==> config.mk <==
export PLATFORM = ihp-sg13g2
export DESIGN_NAME = debug_dump_unit
export DESIGN_NICKNAME = d
export VERILOG_FILES = /design/src/rtl/debug_dump_unit.sv
export SDC_FILE = /design/constraint.sdc
export NUM_CORES = 2
export LEC_CHECK = 0
export BUFFER_PORTS_ARGS = -buffer_cell sg13g2_buf_4
export CAP_MARGIN = 30
export CORE_ASPECT_RATIO = 1.5
export CORE_MARGIN = 20
export CORE_UTILIZATION = 50
export CTS_CLUSTER_SIZE = 7
export DETAILED_ROUTE_END_ITERATION = 12
export PLACE_DENSITY = 0.68
export REMOVE_ABC_BUFFERS = 1
export SYNTH_ARGS = -nofsm -noshare
export SYNTH_HDL_FRONTEND = slang
export SYNTH_SLANG_ARGS = --single-unit
==> constraint.sdc <==
create_clock -name clk -period 3.2 [get_ports clk]
set_input_delay 0.32 -clock clk [delete_from_list [all_inputs] [get_ports clk]]
set_output_delay 0.32 -clock clk [all_outputs]
set_load 0.02 [all_outputs]
==> src/rtl/debug_dump_unit.sv <==
// debug_dump_unit: snapshots FR/RAM words and streams them over the UART
// tx FIFO as a framed packet (header, payload LSB-first, XOR checksum).
// Ports:
//   clk, rst (async, active-low)
//   fin, db_mode                  halt flag and auto-dump enable
//   datoFR/datoRAM, direccionFR/direccionRAM    pipeline debug read ports
//   rx_empty, r_data, rd_uart     host command FIFO
//   tx_full, wr_uart, w_data      packet output FIFO
//   busy, done                    dump status
module debug_dump_unit #(
   parameter int         DATA_W    = 32,
   parameter int         FR_DEPTH  = 32,
   parameter int         FR_AW     = 5,
   parameter int         RAM_DEPTH = 32,
   parameter int         RAM_AW    = 32,
   parameter int         READ_LAT  = 1,
   parameter logic [7:0] HDR_BYTE  = 8'hA5
) (
   input  logic              clk,
   input  logic              rst,
   input  logic              fin,
   input  logic              db_mode,
   input  logic [DATA_W-1:0] datoFR,
   input  logic [DATA_W-1:0] datoRAM,
   output logic [FR_AW-1:0]  direccionFR,
   output logic [RAM_AW-1:0] direccionRAM,
   input  logic              rx_empty,
   input  logic [7:0]        r_data,
   output logic              rd_uart,
   input  logic              tx_full,
   output logic              wr_uart,
   output logic [7:0]        w_data,
   output logic              busy,
   output logic              done
);

   localparam int N       = (FR_DEPTH > RAM_DEPTH) ? FR_DEPTH : RAM_DEPTH;
   localparam int TOT     = FR_DEPTH + RAM_DEPTH;
   localparam int BPW     = DATA_W / 8;
   localparam int CAP_LEN = N + READ_LAT;
   localparam int CMAX    = (CAP_LEN > TOT) ? CAP_LEN : TOT;
   localparam int CW      = $clog2(CMAX + 1);
   localparam int BW      = (BPW > 1) ? $clog2(BPW) : 1;
   localparam int IW      = (TOT > 1) ? $clog2(TOT) : 1;

   localparam logic [2:0] ST_IDLE = 3'd0;
   localparam logic [2:0] ST_CAP  = 3'd1;
   localparam logic [2:0] ST_HDR  = 3'd2;
   localparam logic [2:0] ST_DATA = 3'd3;
   localparam logic [2:0] ST_SUM  = 3'd4;
   localparam logic [2:0] ST_DONE = 3'd5;

   logic [2:0]        state_q, state_d;
   logic [CW-1:0]     cnt_q, cnt_d;
   logic [BW-1:0]     byte_q, byte_d;
   logic [7:0]        sum_q, sum_d;
   logic              fin_q, fin_d;
   logic              arm_q, arm_d;

   logic [DATA_W-1:0] buf_q [TOT];

   logic              idle_like;
   logic              sending;
   logic              trig;
   logic              fin_edge;
   logic              cmd_hit;
   logic [CW-1:0]     fr_a, ram_a;
   logic [CW-1:0]     k;
   logic              samp;
   logic              fr_we, ram_we;
   logic [IW-1:0]     fr_idx, ram_idx;
   logic [DATA_W-1:0] cur_word;
   logic [7:0]        cur_byte;

   always_comb begin
      idle_like = (state_q == ST_IDLE) || (state_q == ST_DONE);
      sending   = (state_q == ST_HDR) || (state_q == ST_DATA) ||
                  (state_q == ST_SUM);
      busy      = (state_q != ST_IDLE) && (state_q != ST_DONE);
      done      = (state_q == ST_DONE);

      // arm_q masks the first cycle after reset so a fin already high
      // is not mistaken for a fresh rising edge
      fin_edge  = fin && !fin_q && arm_q && db_mode;
      cmd_hit   = !rx_empty && (r_data == 8'h44);
      rd_uart   = idle_like && !rx_empty;
      trig      = idle_like && (fin_edge || cmd_hit);

      fr_a  = (cnt_q > CW'(FR_DEPTH - 1)) ? CW'(FR_DEPTH - 1) : cnt_q;
      ram_a = (cnt_q > CW'(RAM_DEPTH - 1)) ? CW'(RAM_DEPTH - 1) : cnt_q;
      direccionFR  = '0;
      direccionRAM = '0;
      if (state_q == ST_CAP) begin
         direccionFR  = FR_AW'(fr_a);
         direccionRAM = RAM_AW'(ram_a);
      end

      // data arriving now belongs to the address driven READ_LAT ago
      k       = cnt_q - CW'(READ_LAT);
      samp    = (state_q == ST_CAP) && (cnt_q >= CW'(READ_LAT));
      fr_we   = samp && (k < CW'(FR_DEPTH));
      ram_we  = samp && (k < CW'(RAM_DEPTH));
      fr_idx  = IW'(k);
      ram_idx = IW'(k + CW'(FR_DEPTH));

      cur_word = buf_q[IW'(cnt_q)];
      cur_byte = 8'(cur_word >> {byte_q, 3'b000});

      wr_uart = sending && !tx_full;
      w_data  = 8'h00;
      unique case (1'b1)
         state_q == ST_HDR:  w_data = HDR_BYTE;
         state_q == ST_DATA: w_data = cur_byte;
         state_q == ST_SUM:  w_data = sum_q;
         default:            w_data = 8'h00;
      endcase

      state_d = state_q;
      cnt_d   = cnt_q;
      byte_d  = byte_q;
      sum_d   = sum_q;
      fin_d   = fin;
      arm_d   = 1'b1;

      unique case (state_q)
         ST_IDLE, ST_DONE: begin
            if (trig) begin
               state_d = ST_CAP;
               cnt_d   = '0;
               byte_d  = '0;
               sum_d   = 8'h00;
            end
         end
         ST_CAP: begin
            if (cnt_q == CW'(CAP_LEN - 1)) begin
               state_d = ST_HDR;
               cnt_d   = '0;
               byte_d  = '0;
            end else begin
               cnt_d = cnt_q + 1'b1;
            end
         end
         ST_HDR: begin
            if (!tx_full) state_d = ST_DATA;
         end
         ST_DATA: begin
            if (!tx_full) begin
               sum_d = sum_q ^ cur_byte;
               if (byte_q == BW'(BPW - 1)) begin
                  byte_d = '0;
                  if (cnt_q == CW'(TOT - 1)) state_d = ST_SUM;
                  else cnt_d = cnt_q + 1'b1;
               end else begin
                  byte_d = byte_q + 1'b1;
               end
            end
         end
         ST_SUM: begin
            if (!tx_full) state_d = ST_DONE;
         end
         default: state_d = ST_IDLE;
      endcase
   end

   always_ff @(posedge clk or negedge rst) begin
      if (!rst) begin
         state_q <= ST_IDLE;
         cnt_q   <= '0;
         byte_q  <= '0;
         sum_q   <= 8'h00;
         fin_q   <= 1'b0;
         arm_q   <= 1'b0;
      end else begin
         state_q <= state_d;
         cnt_q   <= cnt_d;
         byte_q  <= byte_d;
         sum_q   <= sum_d;
         fin_q   <= fin_d;
         arm_q   <= arm_d;
      end
   end

   always_ff @(posedge clk) begin
      if (fr_we)  buf_q[fr_idx]  <= datoFR;
      if (ram_we) buf_q[ram_idx] <= datoRAM;
   end

endmodule
; ---- After elaboration in Yosys (flattened, before gate mapping)
; Memory sizes are Yosys's and may differ from the RTL's.
; Index checks and enable logic that the tools add are counted.
[classes]
n_addsub = 4
n_lt_le_gt_ge = 3
n_eq_ne = 18
n_shift = 1
n_mux = 28
n_bitwise = 1
n_reduce_logical = 26
[op_table]
columns = operator, n
row1 = 7-bit 2-to-1 mux, 7
row2 = 32-bit by 5-bit >> shifter with 8-bit output, 1
row3 = 8-bit one-hot mux with 3 select lines, 1
row4 = 3-bit 2-to-1 mux, 7
row5 = 7-bit one-hot mux with 3 select lines, 1
row6 = 8-bit 2-to-1 mux, 2
row7 = 8-bit one-hot mux with 2 select lines, 1
row8 = 3-bit one-hot mux with 5 select lines, 1
row9 = "7-bit by 6-bit equality test with 1-bit output, second input constant", 2
row10 = 1-bit logical AND, 10
row11 = "2-bit != test, second input constant", 5
row12 = "8-bit by 7-bit equality test with 1-bit output, second input constant", 1
row13 = 2-bit 2-to-1 mux, 4
row14 = 8-bit XOR, 1
row15 = "7-bit by 1-bit adder with 7-bit output, second input constant", 1
row16 = "7-bit by 1-bit >= comparator with 1-bit output, second input constant", 1
row17 = "7-bit by 5-bit greater-than comparator with 1-bit output, second input constant", 1
row18 = "7-bit by 6-bit < comparator with 1-bit output, second input constant", 1
row19 = 7-bit AND reduction, 1
row20 = "7-bit by 1-bit subtractor with 7-bit output, second input constant", 1
row21 = "6-bit adder, second input constant", 1
row22 = "3-bit by 2-bit equality test with 1-bit output, second input constant", 2
row23 = "3-bit equality test, second input constant", 2
row24 = "2-bit by 1-bit != test with 1-bit output, second input constant", 3
row25 = other kinds (16), 23
[totals]
ff_bits = 22
mem_bits_rw = 2048
out_inout_bits = 49
word_cells = 88
mem_count = 1
[mem_list]
columns = name, depth, width, read_ports, rd_clocked_by_memory_dff, wr, line_no
row1 = buf_q, 64, 32, 1, 0, 2, 60  ; logic [DATA_W-1:0] buf_q [TOT];

; ---- Longest topological paths before layout
[logic_depth]
ltp_word = 8
mapped_depth = 16
depth_no_buf = 9

; ---- Worst setup path before layout
; No wires, ideal clock.
[synth_timing]
path_kind = flip-flop to output port
startpoint = reg cnt_q[2]
endpoint = out w_data[0]
t_arrival_ps = 1608
slack_ps = 1272
stages_incl_launch_ff = 13
path_buffers = 3
path_cell_list = dfrbpq_1 > buf_16 > buf_16 > mux4_1 > mux2_1 > mux4_1 > nor2b_1 > nor4_1 > nand4_1 > or2_1 > buf_2 > nand2_1 > o21ai_1
[synth_via]
elab_chain_cells = 3
[synth_rtl]
columns = item, line_no
row1 = "start, declared", 54  ; logic [CW-1:0] cnt_q, cnt_d;
row2 = "start signal, assigned", 175  ; cnt_q <= cnt_d;
row3 = memory read 64 x 32 bit, n/a
row4 = 32-bit by 5-bit >> shifter with 8-bit output, 107  ; cur_byte = 8'(cur_word >> {byte_q, 3'b000});
row5 = 8-bit one-hot mux with 3 select lines, 111  ; unique case (1'b1)
row6 = "end, declared", 32  ; output logic [7:0] w_data,
; No other way between the ends.

; ---- Worst setup path in the final report
[layout_timing]
startpoint = reg cnt_q[1]
endpoint = out w_data[4]
; The elaborated chain is that of the path after synthesis.

==> summary.txt <==
Global route
  – Initial antenna violation count: 5
  – Vias in the first global route: 65.8k
  – Tot GR Track Use: 0.129
  – First-pass GRT wire length: 599 mm
  – Total gr overflow: 0
  – Largest net degree at the start of global routing: 9

Timing
  – Relative slew slack: 0.801
  – Crit path time final: 3.10 ns
  – Max-fanout violation count: 2
  – Clock skew: 0.0174 ns
  – Finish-stage setup viols: 0
  – Slew Limit Fails: 0
  – RSZ-0062 raised after global routing: true
  – Final TNS setup: 0 ns
  – Final Hold Fails: 0
  – Crit share post-route: 0.969
  – Worst Tran Pin Value: 0.500 ns
  – Final hold slack: 0.144 ns
  – FMAX: 0.322 GHz

Flow run
  – Max Cap Viol: 0

Detailed routing
  – Remaining DRCs: 0
  – Routed WL per cell: 44.2 um
  – Vias: 63.1k
  – Vias per inst: 6.50
  – DR pass1 iterations: 7
  – Drt total wl: 429 mm
  – ANT nets after route: 0
  – First DRT Iteration DRCs: 4071

Synthesis
  – Post-synthesis sequential area ratio: 0.558
  – Post-Syn Instances: 6662
  – #FFs+latches synth: 2070
  – Post-synth top area share: 0.558
  – Syn Area/Cell: 27.3 um2
  – Post-Syn Area: 182000 um2
  – Main flop type after synthesis: dfrbpq_1
  – Distinct cells, synth: 42
  – Yosys warns: 1
  – Largest area contributor in the netlist: dfrbpq_1
  – Largest cells by area after synthesis: dfrbpq_1 (56%), mux2_1 (22%), mux4_1 (8.9%)

Power and ir drop
  – Peak supply drop: 15.3 mV
  – Power Density: 350 nW/um2
  – Leak: 10600 nW

Floorplan
  – Starting density of the core: 0.504
  – Std-Cell Core Area: 360000 um2
  – Num ports: 127
  – Die area: 414000 um2
  – # Taps: 0
  – Die width: 532 um
  – Die height: 778 um
  – Std-Cell Rows: 194

Clock tree
  – Clock transition at path regs: 0.02 ns
  – Clock buffer depth: 4
  – Cts bufs inserted: 369
  – CTS H-tree depth: 6
  – Clock sink total: 2070
  – Clock latency on the worst-skew pair: 0.44 ns
  – CTS Root Cell: buf_16
  – CTS tree: built

Critical path
  – Worst setup SP type: flip-flop
  – Arrival time worst endpoint: 2.78 ns
  – Critical path endpoint category: output port
  – Critical path required time: 2.88 ns
  – Setup Crit Path Kind: reg -> out
  – Maximum fanout along the worst path: 8

Status
  – Failing checks: max-fanout violations
  – Status: finished with violations

Place
  – GP Congestion: 0.502
  – DP HPWL: 321 mm
  – Port bufs: 99

Final layout
  – Fraction of layout cells with a size suffix above 1: 0.122
  – Multi-input logic area: 67100 um2
  – FF/Latch Area: 101000 um2
  – Most frequent cells in the layout: mux2_1 (2181), dfrbpq_1 (2066), tiehi (2049), buf_1 (652), mux4_1 (425)
  – Final nets: 9766
  – Most common cell after layout, fill and taps aside: mux2_1
  – Fillers: 16.7k
  – Layout area overhead: 19.6%

Min path
  – Worst hold path type: in -> reg
critical path, stage by stage (launching register included):
cell	delay, ns
dfrbpq_2	0.20
buf_8	0.10
buf_4	0.12
buf_8	0.10
buf_8	0.11
buf_8	0.11
mux4_1	0.24
mux2_1	0.13
mux2_2	0.19
nand3_1	0.07
nand4_1	0.20
nor4_2	0.17
and3_2	0.23
o21ai_1	0.12
buf_2	0.15
buf_8	0.09
cells by family after synthesis:
group,Yosys count,synth area share
mux,2609,0.307
flops,2070,0.558
other cells,2,0.0000799
simple gates,659,0.0324
compound gates,486,0.0278
xor+xnor,2,0.000160
buf+inv,834,0.0740
final cells by class:
class	count	share of cell area
Sequential cell	2070	0.467
Multi-Input combinational cell	3756	0.309
Clock buffer	393	0.0820
Timing Repair Buffer	1387	0.0723
Tie cell	2076	0.0693
Inverter	28	0.000793
Antenna cell	9	0.000225
Clock inverter	1	0.0000334
Yosys cell counts, types with 34 or more instances:
cell type and instances:
buf_4 142, mux4_1 425, mux2_1 2184, a221oi_1 69, nand2b_1 134, nand3_1 77
nand2_1 132, a21oi_1 98, buf_1 313, dfrbpq_1 2070, a22oi_1 92, buf_16 79
buf_8 200, buf_2 72, o21ai_1 201, nor2_2 34, nor2_1 100
power breakdown:
group          switching, mW  total [mW]  internal (mW)
logic                   5.38        11.7           6.28
registers              0.619        38.0           37.4
clock network           8.57        26.4           17.8
total                   14.6        76.1           61.5
flip-flops by register name, summed over array words and instances (netlist names):
name and cells:
buf_q 2048, byte_q 2, arm_q 1, state_q 3
fin_q 1, cnt_q 7, sum_q 8
worst paths after layout:
path | from | to | slack (ns) | cells past startpoint
max in group asynchronous | rst | cnt_q[0]$_DFFE_PN0P_ | 2.32 | 3
min reg2reg | buf_q[20][30]$_DFFE_PP_ | buf_q[20][30]$_DFFE_PP_ | 0.31 | 2
max | cnt_q[1]$_DFFE_PN0P_ | w_data[4] | 0.1 | 15
min in group asynchronous | rst | cnt_q[2]$_DFFE_PN0P_ | 0.50 | 2
max reg2reg | cnt_q[2]$_DFFE_PN0P_ | buf_q[52][27]$_DFFE_PP_ | 0.16 | 18
min | datoRAM[7] | buf_q[37][7]$_DFFE_PP_ | 0.14 | 2
repair_timing:
action / 4_1_cts / 5_1_grt
pin swaps: 38 / 55
gates resized for setup: 224 / 136
hold buffers: 58 / 7
setup endpoints to repair: 8 / 8
hold endpoints to repair: 214 / 21
setup buffers: 29 / 31
layer usage:
| metal | wire length [um] | global-route usage | vias up |
|---|---|---|---|
| Metal4 | 19100 | 0.00822 | 33 |
| Metal2 | 227000 | 0.320 | 30859 |
| Metal5 | 436 | 0.000506 | - |
| Metal3 | 182000 | 0.200 | 1798 |
| Metal1 | - | - | 30444 |
per-stage QoR:
step | area, um2 | util | std cells | setup WS [ns] | total power [mW]
6_report | 217000 | 0.603 | 9720 | 0.0992 | 76.1
3_5_place_dp | 196000 | 0.543 | 9196 | -0.183 | 48.9
3_3_place_gp | 196000 | 0.543 | 9196 | -0.171 | 48.8
2_1_floorplan | 183000 | - | 7930 | -17.72 | 49.8
4_1_cts | 216000 | 0.599 | 9676 | -0.0243 | 75.5
5_1_grt | 217000 | 0.603 | 9717 | -0.231 | 77.6
No activity file was read; power rests on OpenSTA's default activity.
